$ cat src/rtl/alu_cmd_ctrl.sv
// alu_cmd_ctrl: parses ALU command frames from the UART RX byte stream,
// drives the ALU until it reports a result (or times out), then sends the
// two result bytes to the UART TX, low byte first.
//   0xCC A B FUN : load both operands and the function code, run the ALU
//   0xDD FUN     : reuse the held operands with a new function code
module alu_cmd_ctrl #(
   parameter int DATA_WIDTH = 8,
   parameter int FUN_WIDTH  = 4,
   parameter int TIMEOUT    = 15
) (
   input  logic                      CLK,
   input  logic                      RST,
   input  logic [DATA_WIDTH-1:0]     RX_P_DATA,
   input  logic                      RX_D_VLD,
   input  logic [2*DATA_WIDTH-1:0]   ALU_OUT,
   input  logic                      ALU_OUT_VLD,
   input  logic                      TX_Busy,
   output logic [DATA_WIDTH-1:0]     ALU_A,
   output logic [DATA_WIDTH-1:0]     ALU_B,
   output logic [FUN_WIDTH-1:0]      ALU_FUN,
   output logic                      Enable_ALU,
   output logic                      Gate_EN,
   output logic [DATA_WIDTH-1:0]     TX_P_DATA,
   output logic                      TX_D_VLD,
   output logic                      Cmd_Err,
   output logic                      Ctrl_Busy
);

   localparam int                    CNT_W     = (TIMEOUT < 1) ? 1 : $clog2(TIMEOUT + 1);
   localparam logic [CNT_W-1:0]      TO_VAL    = CNT_W'(TIMEOUT);
   localparam logic [DATA_WIDTH-1:0] CMD_NEW   = DATA_WIDTH'(8'hCC);
   localparam logic [DATA_WIDTH-1:0] CMD_REUSE = DATA_WIDTH'(8'hDD);

   typedef enum logic [2:0] {
      IDLE,
      GET_A,
      GET_B,
      GET_FUN,
      ALU_RUN,
      SEND_LO,
      WAIT_LO,
      SEND_HI
   } state_t;

   state_t                  r_state;
   logic [CNT_W-1:0]        r_cnt;
   logic [2*DATA_WIDTH-1:0] r_result;

   // Frame sequencer: every output is a register updated alongside the state,
   // so nothing combinational reaches the ports from the inputs.
   always_ff @(posedge CLK or posedge RST) begin
      if (RST) begin
         r_state    <= IDLE;
         r_cnt      <= '0;
         r_result   <= '0;
         ALU_A      <= '0;
         ALU_B      <= '0;
         ALU_FUN    <= '0;
         Enable_ALU <= 1'b0;
         Gate_EN    <= 1'b0;
         TX_P_DATA  <= '0;
         TX_D_VLD   <= 1'b0;
         Cmd_Err    <= 1'b0;
         Ctrl_Busy  <= 1'b0;
      end else begin
         TX_D_VLD <= 1'b0;
         Cmd_Err  <= 1'b0;
         case (r_state)
            IDLE: begin
               if (RX_D_VLD) begin
                  if (RX_P_DATA == CMD_NEW) begin
                     r_state   <= GET_A;
                     Ctrl_Busy <= 1'b1;
                  end else if (RX_P_DATA == CMD_REUSE) begin
                     r_state   <= GET_FUN;
                     Ctrl_Busy <= 1'b1;
                  end
               end
            end
            GET_A: begin
               if (RX_D_VLD) begin
                  ALU_A   <= RX_P_DATA;
                  r_state <= GET_B;
               end
            end
            GET_B: begin
               if (RX_D_VLD) begin
                  ALU_B   <= RX_P_DATA;
                  r_state <= GET_FUN;
               end
            end
            GET_FUN: begin
               if (RX_D_VLD) begin
                  ALU_FUN    <= RX_P_DATA[FUN_WIDTH-1:0];
                  r_cnt      <= '0;
                  Enable_ALU <= 1'b1;
                  Gate_EN    <= 1'b1;
                  r_state    <= ALU_RUN;
               end
            end
            ALU_RUN: begin
               // A valid result takes priority over an expiring timeout
               if (ALU_OUT_VLD) begin
                  r_result   <= ALU_OUT;
                  Enable_ALU <= 1'b0;
                  Gate_EN    <= 1'b0;
                  r_state    <= SEND_LO;
               end else if (r_cnt == TO_VAL) begin
                  Cmd_Err    <= 1'b1;
                  Enable_ALU <= 1'b0;
                  Gate_EN    <= 1'b0;
                  Ctrl_Busy  <= 1'b0;
                  r_state    <= IDLE;
               end else begin
                  r_cnt <= r_cnt + CNT_W'(1);
               end
            end
            SEND_LO: begin
               if (!TX_Busy) begin
                  TX_P_DATA <= r_result[DATA_WIDTH-1:0];
                  TX_D_VLD  <= 1'b1;
                  r_state   <= WAIT_LO;
               end
            end
            WAIT_LO: begin
               // Hold until TX acknowledges the low byte by going busy
               if (TX_Busy) begin
                  r_state <= SEND_HI;
               end
            end
            SEND_HI: begin
               if (!TX_Busy) begin
                  TX_P_DATA <= r_result[2*DATA_WIDTH-1:DATA_WIDTH];
                  TX_D_VLD  <= 1'b1;
                  Ctrl_Busy <= 1'b0;
                  r_state   <= IDLE;
               end
            end
            default: begin
               Enable_ALU <= 1'b0;
               Gate_EN    <= 1'b0;
               Ctrl_Busy  <= 1'b0;
               r_state    <= IDLE;
            end
         endcase
      end
   end

endmodule
$ cat config.mk
export PLATFORM = ihp-sg13g2
export DESIGN_NAME = alu_cmd_ctrl
export DESIGN_NICKNAME = d
export VERILOG_FILES = /design/src/rtl/alu_cmd_ctrl.sv
export SDC_FILE = /design/constraint.sdc
export NUM_CORES = 1
export LEC_CHECK = 0
export BUFFER_PORTS_ARGS = -buffer_cell sg13g2_buf_2
export CORE_AREA = 18 18 156 91
export DETAILED_ROUTE_END_ITERATION = 6
export DIE_AREA = 0 0 174 109
export HOLD_SLACK_MARGIN = 0.08
export PLACE_DENSITY = 0.75
export SYNTH_ARGS = -nofsm -noshare
export SYNTH_HDL_FRONTEND = slang
export SYNTH_SLANG_ARGS = --single-unit
export TNS_END_PERCENT = 20
$ cat constraint.sdc
create_clock -name CLK -period 1.25 [get_ports CLK]
set_input_delay 0.0625 -clock CLK [delete_from_list [all_inputs] [get_ports CLK]]
set_output_delay 0.0625 -clock CLK [all_outputs]
set_load 0.03 [all_outputs]
# Yosys cells after proc, flatten, opt, wreduce, memory -nomap -nowiden

Cells that the tools add are included.

Flip-flop bits (word level): 55
Memories: 0
Input port bits: 29
Bits in latches: 0
Bits in read-only memories: 0
Bits in writable memories: 0
Output and inout bits: 33
Logic and storage cells: 82

$mul: 0
Muxes and demuxes: 34
Eq/ne operators: 22
Divide/modulo/power cells: 0
Reduce and logical (&&, ||, !) cells: 14
Shifts and indexed selects: 0
$lt $le $gt $ge: 0
Add/subtract/negate cells: 1
Bitwise operators: 0

Operators with widths:

| kind                                                                   | number |
|---|---|
| 3-bit 2-to-1 mux                                                       | 11 |
| 3-bit one-hot mux with 8 select lines                                  | 1 |
| 2-bit inequality test (second input constant)                          | 10 |
| 8-bit equality test (second input constant)                            | 2 |
| 8-bit 2-to-1 mux                                                       | 2 |
| 8-bit one-hot mux with 2 select lines                                  | 1 |
| 1-bit 2-to-1 mux                                                       | 13 |
| 3-bit equality test (second input constant)                            | 4 |
| 4-bit 2-to-1 mux                                                       | 3 |
| 9-bit AND reduction                                                    | 1 |
| 4-bit one-hot mux with 2 select lines                                  | 1 |
| 2-bit AND reduction                                                    | 4 |
| 3-bit by 2-bit equality test with 1-bit output (second input constant) | 2 |
| 3-bit inequality test (second input constant)                          | 2 |
| 3-bit AND reduction                                                    | 2 |
| 6-bit AND reduction                                                    | 1 |
| 4-bit by 1-bit adder with 4-bit output (second input constant)         | 1 |
| 4-bit equality test (second input constant)                            | 1 |
| 4-bit AND reduction                                                    | 1 |
| 2-bit nonzero test                                                     | 2 |
| 3-bit by 1-bit equality test with 1-bit output (second input constant) | 1 |
| 3-bit zero test                                                        | 1 |
| 1-bit one-hot mux with 3 select lines                                  | 1 |
| 3-bit nonzero test                                                     | 1 |
| 2 further kinds                                                        | 2 |

# Longest topological paths before layout

Gate-level depths: netlist of run 1.

Depth after elaboration: 5
Depth in mapped cells: 7
Depth with buffers taken out: 5

# Least setup slack after synthesis of run 1

No wires, ideal clock.

Path kind: flip-flop to flip-flop
Start: register r_cnt[0]
End: register r_state[1]
Path buffers: 0
Path slack: 262 ps
Stages on the path, launching flop included: 6
Required time: 1112 ps
Clock period less this slack: 988 ps
Data arrival time: 850 ps
Setup time: 138 ps
Cell sequence: dfrbpq_1 nand4_1 nand2b_2 a221oi_1 or2_1 a221oi_1

Word-level cells in the longest chain between the ends: 3

Ends and longest elaborated chain:

| what                            | line | RTL |
|---|---|---|
| start, declared                 | 46   | `logic [CNT_W-1:0] r_cnt;` |
| start signal, assigned          | 115  | `r_cnt <= r_cnt + CNT_W'(1);` |
| 4-bit equality test             | 108  | `end else if (r_cnt == TO_VAL) begin` |
| 3-bit inequality test (no line) | -    |  |
| 9-bit AND reduction (no line)   | -    |  |
| end signal, assigned            | 107  | `r_state <= SEND_LO;` |
| end signal, assigned            | 113  | `r_state <= IDLE;` |
| end signal, assigned            | 122  | `r_state <= WAIT_LO;` |
| end, declared                   | 45   | `state_t r_state;` |

No other way between the ends.
A chain may end at the register's enable or synchronous reset.

# Final worst setup path of run 1

Start: input port RX_P_DATA[1]
End: register r_state[1]

Word-level cells in the longest chain between the ends: 4
Elaborated cells between the ends (all ways): 7
Those cells by class: 3 x eq/ne; 3 x mux; 1 x reduce/logical

Ends and longest elaborated chain:

| what                                  | line | RTL |
|---|---|---|
| start, declared                       | 13   | `input logic [DATA_WIDTH-1:0] RX_P_DATA,` |
| 8-bit equality test                   | 71   | `if (RX_P_DATA == CMD_NEW) begin` |
| 3-bit 2-to-1 mux                      | 71   |  |
| 3-bit 2-to-1 mux                      | 70   | `if (RX_D_VLD) begin` |
| 3-bit one-hot mux with 8 select lines | 68   | `case (r_state)` |
| end signal, assigned                  | 72   | `r_state <= GET_A;` |
| end signal, assigned                  | 75   | `r_state <= GET_FUN;` |
| end signal, assigned                  | 83   | `r_state <= GET_B;` |

Parallel ways exist; a longest one is shown, timed or not. The select of a mux whose other input is x is not followed.

==> impl_metrics.toml, run 1 <==
[placed_design]
port_buffers = 61
dpl.hpwl_mm = 6.17
place_inst = 265
place.gp.congestion = 0.470

[job]
maxCapViolations = 0

[global_route]
grt_usage_pct = 5.95
grt_max_degree = 9
grt_first_pass_wirelength_mm = 12.8
overflow = 0
grt_pass1_vias = 1948
antenna_found_initial = 0

[floorplanning]
start_util_pct = 45.0
io_pins = 62
fp.dieW_um = 174
die_y_um = 109
die-area_um2 = 19000
tap_cells = 0
rows = 19
coreArea_um2 = 9890

[power_and_ir_drop]
vdd_ir_drop_max_uv = 5300
p_per_area_nw_per_um2 = 1160
power.leakage_nw = 310

[critical_path]
ff2ff_path_depth = 5
arrival_ns = 1.29
worst-path-max-fanout = 4
start_kind = "input pin"
critPathRequiredTime_ns = 1.34
r2r-start = "r_state[1]"
startpoint = "RX_P_DATA[1]"
cp-endpoint = "r_state[1]"
reg2reg_to = "r_result[15]"
crit_type = "input pin to flip-flop"
end_kind = "flip-flop"
reg2reg_slack_ns = 0.09

[sta]
fmax_mhz = 833
setup_violations = 0
slew_viol_final = 0
drv_fanout = 0
period_share_pct = 96.1
fin_skew_ns = 0.00372
hold_violations = 0
worst_pin_slew_ns = 0.238
max_slew_margin_pct = 90.5
min_period_ns = 1.20

[synth]
seq_area_frac_synth_pct = 60.5
syn_area_per_cell_um2 = 23.9
yosys-top-cells-area = "dfrbpq_1 (60%), mux2_1 (21%), o21ai_1 (2.4%), buf_8 (2.1%), nand2b_2 (1.3%)"
ys_ff_latch = 55
synthCells = 186
synth.cell_area_um2 = 4450
yosys.area.top_type = "dfrbpq_1"
yosysUniqueCellTypes = 27
syn_nets = 215
synth_warnings = 1
synth_top_flop_cell = "dfrbpq_1"
yosysTopAreaCellShare_pct = 60.5
synth_common_cells = "dfrbpq_1 (55), mux2_1 (52), o21ai_1 (12)"
synth_most_common_cell = "dfrbpq_1"

[worst_hold_path]
min_path_type = "input pin to asynchronous set/reset pin"

[route]
wl_per_cell_um = 26.9
drt_pass1_iterations = 4
dr.first_iter.drc_count = 114
vias_per_cell = 5.82
remaining_drc_errors = 0
totalWireLength_mm = 8.23
vias = 1782
drtAntennaViolNets = 0

[clocking]
clkTransAtPathRegs_ns = 0.05
clk_latency_ns = 0.23
cts_buffers = 9
h-tree-depth = 3
tritoncts = "built"
cts_buffer_depth = 2
cts.sinks = 55
cts_root_buf = "buf_4"
cts.repair.resized = 0

[layout]
area_delta_synth_final_pct = 27.6
nNetsFinal = 336
n_antenna_cell = 0
finalCoreUtilization_pct = 57.4
stdcell_count = 306
layout-drive-gt1-share_pct = 27.5
fill_cells = 481

[status]
status = "complete, no violations"
[cell usage in the layout, fill, tap and decap left out, types with 4 or more instances in the layout]
cell,count
buf_2,65
dfrbpq_1,55
mux2_1,52
dlygate4sd3_1,27
buf_1,26
o21ai_1,12
inv_1,10
buf_4,10
nor2_1,6
nand2b_1,4
nand2b_2,4
nand3_1,4
a21oi_1,4
[cell type report]
| class | instances | area, um^2 | share of cell area [%] |
|---|---|---|---|
| clock buffers | 9 | 131 | 2.30 |
| clock inverters | 1 | 5.44 | 0.0958 |
| inverters | 9 | 49.0 | 0.862 |
| multi-input cells | 113 | 1570 | 27.6 |
| flip-flops and latches | 55 | 2690 | 47.4 |
| repair buffers | 119 | 1230 | 21.7 |
[stage by stage]
step | hold WS (ns) | TNS [ns] | area, um^2 | power (mW) | setup slack (ns)
floorplan | 0.121 | 0 | 4450 | 5.32 | 0.0160
global placement | 0.252 | 0 | 5070 | 5.89 | 0.164
detailed placement | 0.252 | 0 | 5070 | 5.95 | 0.0637
CTS | 0.133 | 0 | 5650 | 6.61 | 0.0656
global route | 0.129 | -0.00978 | 5680 | 6.91 | -0.00978
finish | 0.124 | 0 | 5680 | 6.58 | 0.0489
[power breakdown]
part | internal (mW) | switching (mW)
clock | 0.268 | 0.347
sequential | 3.50 | 0.312
combinational | 1.06 | 1.10
total | 4.83 | 1.76
[worst min path at each step]
| stage | startpoint | end | depth (start not counted) |
|---|---|---|---|
| 3_3_place_gp | ALU_OUT[3] | r_result[3] | 2 |
| 6_report | RST | TX_P_DATA[3] | 2 |
| 2_1_floorplan | ALU_OUT_VLD | Cmd_Err | 1 |
| 4_1_cts | RST | TX_P_DATA[3] | 2 |
| 3_5_place_dp | ALU_OUT[10] | r_result[10] | 2 |
| 5_1_grt | RST | r_cnt[1] | 2 |
[per-layer routing]
| metal | wire length [um] | vias up | global-route usage [%] |
|---|---|---|---|
| Metal1 | - | 947 | - |
| Metal2 | 4810 | 810 | 15.8 |
| Metal3 | 3320 | 25 | 8.86 |
| Metal4 | 105 | 0 | 0.0961 |
| Metal5 | 0 | - | 0 |
[flip-flops by register name (all words and copies together), names as in the netlist]
signal     flops
ALU_B          8
ALU_FUN        4
Ctrl_Busy      1
r_result      16
ALU_A          8
TX_D_VLD       1
r_cnt          4
TX_P_DATA      8
Cmd_Err        1
r_state        3
Gate_EN        1
[cell families after synthesis]
logic type | synth area share (%)
buffers and inverters | 4.28
and+or+nand+nor | 8.19
AOI/OAI and AO/OA | 5.54
muxes | 21.2
DFF | 60.5
xor gates and xnor gates | 0.326
[worst max-delay path, stage by stage]
cell	delay, ns
dlygate4sd3_1	0.37
buf_2	0.10
nand2b_1	0.10
nor4_2	0.18
a22oi_1	0.16
or2_1	0.16
a221oi_1	0.16
[what timing repair did]
action | 4_1_cts | 5_1_grt
hold buffers | 27 | 0
setup endpoints to repair | 0 | 1
hold endpoints to repair | 38 | 0
setup buffers | 0 | 4
(Power assumes the default switching activity.)
==> inputs of run 2 (changes only) <==
ABC_AREA = 1   (was not set)
CORE_AREA = 18 18 157 91   (was 18 18 156 91)
DIE_AREA = 0 0 175 109   (was 0 0 174 109)
==> run 2 against run 1 <==
First-iteration DRC count rose by 16%; wire length down 2.6%; synthesized cell count rose by 34%; area after synthesis up 1.4%; clock power up 52%; via count grew 8.8%; utilization decreased by 0.89 points; maximum frequency rose by 9.1%; register-to-register slack improved by 0.06 ns; critical path depth down 2; non-clock buffer count fell by 22; critical path type is now flip-flop to flip-flop.
==> impl_metrics.toml, run 2 <==
[critical_path]
crit_path_max_incr_delay_ns = 0.23
arrival_ns = 1.16
critPathSlowestCell = "dfrbpq_1"
worst-path-buf-inv = 1
crit_type = "flip-flop to flip-flop"
end_kind = "flip-flop"
startpoint = "r_state[1]"
cpLargestDelayFamily = "simple AND/OR/NAND/NOR gates"
worst-path-max-fanout = 8
critPathRequiredTime_ns = 1.31
start_kind = "flip-flop"
crit_chain = "nor2_2 -> nand2_2 -> nor2_2 -> buf_4 -> mux2_1"
r2r-start = "r_state[1]"
crit_top_cell = "nor2_2"

[synth]
synth_warnings = 1
synth.cell_area_um2 = 4520
synthCells = 249
seq_area_frac_synth_pct = 59.7
synth_top_flop_cell = "dfrbpq_1"
yosys.area.top_type = "dfrbpq_1"
syn_nets = 278
yosysUniqueCellTypes = 24
ys_ff_latch = 55
synth_common_cells = "dfrbpq_1 (55), nand2_1 (36), o21ai_1 (35)"
yosys-top-cells-area = "dfrbpq_1 (60%), o21ai_1 (7.0%), mux2_1 (6.4%), nand2_1 (5.8%), nor2_1 (3.7%)"
syn_area_per_cell_um2 = 18.1
yosysTopAreaCellShare_pct = 59.7
synth_most_common_cell = "dfrbpq_1"

[route]
remaining_drc_errors = 0
vias_per_cell = 5.54
wl_per_cell_um = 22.9
drt_pass1_iterations = 4
vias = 1939
totalWireLength_mm = 8.01
drtAntennaViolNets = 0
dr.first_iter.drc_count = 132

[sta]
setup_violations = 0
hold_ws_ns = 0.0879
period_share_pct = 88.1
worst_pin_slew_ns = 0.206
drv_fanout = 0
fmax_mhz = 908
slew_viol_final = 0
fin_skew_ns = 0.00374
setup_tns_ns = 0
min_period_ns = 1.10
hold_violations = 0
max_slew_margin_pct = 91.8
rsz0062_at_grt = "false"

[job]
maxCapViolations = 0

[clocking]
tritoncts = "built"
cts.sinks = 55
cts_root_buf = "buf_8"
cts_buffer_depth = 2
clkTransAtPathRegs_ns = 0.03
cts.repair.resized = 0
clk_latency_ns = 0.18
cts_buffers = 9
h-tree-depth = 3

[global_route]
antenna_found_initial = 0
grt_max_degree = 9
grt_first_pass_wirelength_mm = 12.8
grt_pass1_vias = 1998
grt_usage_pct = 5.88
overflow = 0

[layout]
largest_reg_flops = 16
layout-drive-gt1-share_pct = 28.9
area_delta_synth_final_pct = 24.7
finalCoreUtilization_pct = 56.5
stdcell_count = 350
final_cell_area_um2 = 5630
final_cell_mix = "buf_2 (66), dfrbpq_1 (55), nand2_1 (36)"
n_antenna_cell = 0
regMostFlops = "r_result"
nNetsFinal = 380
layout_commonest_cell = "buf_2"

[floorplanning]
die_y_um = 109
io_pins = 62
coreArea_um2 = 9960
die-area_um2 = 19100
start_util_pct = 45.3
rows = 19
fp.dieW_um = 175
tap_cells = 0

[placed_design]
place_area_um2 = 5150
place_inst = 324
port_buffers = 61
dpl.hpwl_mm = 6.39
place.gp.congestion = 0.472

[power_and_ir_drop]
power.leakage_nw = 309
p_per_area_nw_per_um2 = 1160
vdd_ir_drop_max_uv = 10700

[status]
status = "complete, no violations"

[worst_hold_path]
hp-start = "RX_P_DATA[6]"
min_path_type = "input pin to flip-flop"
-- run 2: changes by cell type after synthesis, moves of 5 or more --
| cell | delta |
|---|---|
| mux2_1 | -36 |
| nand2_1 | +33 |
| o21ai_1 | +23 |
| nor2_1 | +17 |
| inv_1 | +12 |
| nand3_1 | +8 |
| nand2_2 | +7 |
| nand2b_1 | +6 |
| nor2_2 | +5 |
-- run 2: final cells by class --
| cell class | count | area [um^2] |
|---|---|---|
| Clock inverter | 1 | 5.44 |
| Fill cell | 532 | 4330 |
| Inverter | 25 | 147 |
| Clock buffer | 9 | 212 |
| Sequential cell | 55 | 2690 |
| Multi-Input combinational cell | 163 | 1580 |
| Timing Repair Buffer | 97 | 992 |
-- run 2: metal layers --
metal   vias up  wire length [um]  global-route usage [%]  part of all wire, %
Metal5        -                 0                       0                    0
Metal4        0                53                       0                 0.66
Metal2      863              4330                    14.4                   54
Metal1     1064                 -                       -                    -
Metal3       12              3630                    9.67                   45
-- run 2: cell families (layout without fill, tap and decap cells) --
logic type / count (synthesis) / in the layout / synth area share [%]
AOI/OAI and AO/OA: 44 / 44 / 9.04
buffers and inverters: 31 / 132 / 5.30
DFF: 55 / 55 / 59.7
muxes: 16 / 16 / 6.43
and+or+nand+nor: 103 / 103 / 19.6
-- run 2: power breakdown --
part	switching, mW	total [mW]	internal (mW)
combinational	1.10	1.83	0.732
clock	0.402	0.934	0.532
sequential	0.300	3.77	3.47
total	1.80	6.53	4.73
-- run 2: tightest hold or removal path, stage by stage --
cell,delay (ns)
buf_2,0.06
inv_1,0.04
o21ai_1,0.06
-- run 2: final timing paths --
| check | end | slack, ns | cells after the start |
|---|---|---|---|
| min in group asynchronous | Ctrl_Busy | 0.25 | 2 |
| hold reg to reg | ALU_B[1] | 0.29 | 2 |
| hold / removal | ALU_B[6] | 0.09 | 3 |
| setup reg to reg | r_result[4] | 0.15 | 5 |
| setup / recovery | r_result[4] | 0.15 | 5 |
| max in group asynchronous | r_result[15] | 0.63 | 4 |
-- run 2: stage by stage --
stage               total power [mW]  worst slack (ns)
floorplan                       4.98            0.0160
global placement                5.57             0.192
detailed placement              5.62             0.144
CTS                             6.58             0.138
global route                    6.87            0.0514
finish                          6.53             0.149
-- run 2: repair_timing --
action,CTS,global route
hold buffers,16,0
setup buffers,0,0
hold endpoints to repair,17,0
==> inputs of run 3 (changes only) <==
BUFFER_PORTS_ARGS = -buffer_cell sg13g2_buf_1   (was -buffer_cell sg13g2_buf_2)
CAP_MARGIN = 5   (was not set)
==> run 3 against run 2 <==
Final cell count stayed put; maximum frequency is 6.2% lower; largest cell class unchanged; critical path type unchanged; wire length is 1.3% higher.
==> impl_metrics.toml, run 3 (synthesis results as in run 2) <==
[sta]
period_share_pct = 93.9
max_slew_margin_pct = 91.4
worst_pin_slew_ns = 0.214
rsz0062_at_grt = "false"
fmax_mhz = 852
fin_skew_ns = 0.00217
hold_violations = 0
setup_violations = 0
drv_fanout = 0
fin_ws_ns = 0.0767
setup_tns_ns = 0
min_period_ns = 1.17
slew_viol_final = 0
hold_ws_ns = 0.0898

[placed_design]
place.gp.congestion = 0.472
dpl.hpwl_mm = 6.48
place_area_um2 = 5040
port_buffers = 61
place_inst = 326
pre_cts_slack_ns = 0.111

[floorplanning]
die_y_um = 109
start_util_pct = 45.3
fp.dieW_um = 175
tap_cells = 0
io_pins = 62
die-area_um2 = 19100
coreArea_um2 = 9960
rows = 19

[global_route]
antenna_found_initial = 0
overflow = 0
grt_usage_pct = 5.94
grt_pass1_vias = 2070
grt_first_pass_wirelength_mm = 12.8
grt_max_degree = 9

[route]
routed-wl-metal4_um = 141
wl_per_cell_um = 23.2
dr.first_iter.drc_count = 137
wirelength_metal2_mm = 4.33
totalWireLength_mm = 8.11
drt_pass1_iterations = 4
drtAntennaViolNets = 0
vias = 1989
vias_per_cell = 5.68
wl_metal3_mm = 3.64
remaining_drc_errors = 0

[worst_hold_path]
hold_depth = 2
hp-start = "ALU_OUT_VLD"
min_path_type = "input pin to flip-flop"
hold_path_end = "Cmd_Err"

[critical_path]
crit_chain = "nand2_2 -> nor2_2 -> buf_1 -> mux2_1"
worst-path-buf-inv = 1
arrival_ns = 1.23
reg2reg_to = "r_result[7]"
critPathSlowestCell = "dfrbpq_1"
reg2reg_slack_ns = 0.08
cpLargestDelayFamily = "simple AND/OR/NAND/NOR gates"
end_kind = "flip-flop"
start_kind = "flip-flop"
critPathRequiredTime_ns = 1.30
r2r-start = "r_state[2]"
worst-path-max-fanout = 7
crit_path_max_incr_delay_ns = 0.29
crit_type = "flip-flop to flip-flop"
ff2ff_path_depth = 4

[clocking]
postCtsSetupBuffers = 0
cts_root_buf = "buf_8"
cts.sinks = 55
cts_buffers = 9
h-tree-depth = 3
clkTransAtPathRegs_ns = 0.03
clk_latency_ns = 0.17
cts_buffer_depth = 2
tritoncts = "built"

[layout]
area_delta_synth_final_pct = 21.5
regMostFlops = "r_result"
finalCoreUtilization_pct = 55.1
layout-drive-gt1-share_pct = 10.6
stdcell_count = 350
layout_commonest_cell = "buf_1"
final_cell_area_um2 = 5480
nNetsFinal = 380
n_antenna_cell = 0
largest_reg_flops = 16
final_cell_mix = "buf_1 (79), dfrbpq_1 (55), nand2_1 (36)"

[power_and_ir_drop]
combPwrFrac_pct = 27.0
p_sw_mw = 1.78
p_seq_share_pct = 58.7
power.leakage_nw = 314
p_clk_share_pct = 14.3
p_int_mw = 4.63
p_per_area_nw_per_um2 = 1170
p_sw_share_pct = 27.8
p_total_mw = 6.40
vdd_ir_drop_max_uv = 13500

[status]
status = "complete, no violations"

[job]
maxCapViolations = 0
-- run 3: changes by cell type in the layout (fill, tap and decap cells not counted), sizes merged --
cell         previous run  this run
buf                    90        92
dlygate4sd3            16        14
-- run 3: routing by layer --
layer	vias up	share of wire [%]	track usage, %
Metal1	1065	-	-
Metal2	881	53	14.8
Metal3	41	45	9.55
Metal4	2	1.7	0
Metal5	-	0.049	0
-- run 3: layout make-up --
cell class | instances | area (um^2)
clock buffer | 9 | 212
clock inverter | 1 | 5.44
fill | 537 | 4480
inverter | 25 | 147
multi-input combinational | 163 | 1580
sequential | 55 | 2690
timing repair buffer | 97 | 844
-- run 3: power by group through the flow --
stage	registers [mW]	clock network [mW]	logic [mW]
2_1_floorplan	4.11	0	0.876
3_3_place_gp	3.76	0	1.69
3_5_place_dp	3.79	0	1.71
4_1_cts	3.77	0.935	1.75
5_1_grt	3.83	1.00	1.91
6_report	3.76	0.916	1.73
-- run 3: repair_timing --
action	in CTS	in global routing
endpoints found under the hold margin	14	0
hold buffers	14	0
gates resized for setup	0	0
endpoints found under the setup margin	0	0
-- run 3: worst max-delay path by stage --
stage,startpoint,endpoint,slack [ns],depth (start not counted)
3_3_place_gp,r_state[2],r_result[0],0.18,4
5_1_grt,r_state[2],r_result[7],0.009,4
6_report,r_state[2],r_result[7],0.08,4
2_1_floorplan,RST,ALU_A[0],0.02,1
4_1_cts,r_state[2],r_result[7],0.09,4
3_5_place_dp,r_state[2],r_result[5],0.11,4
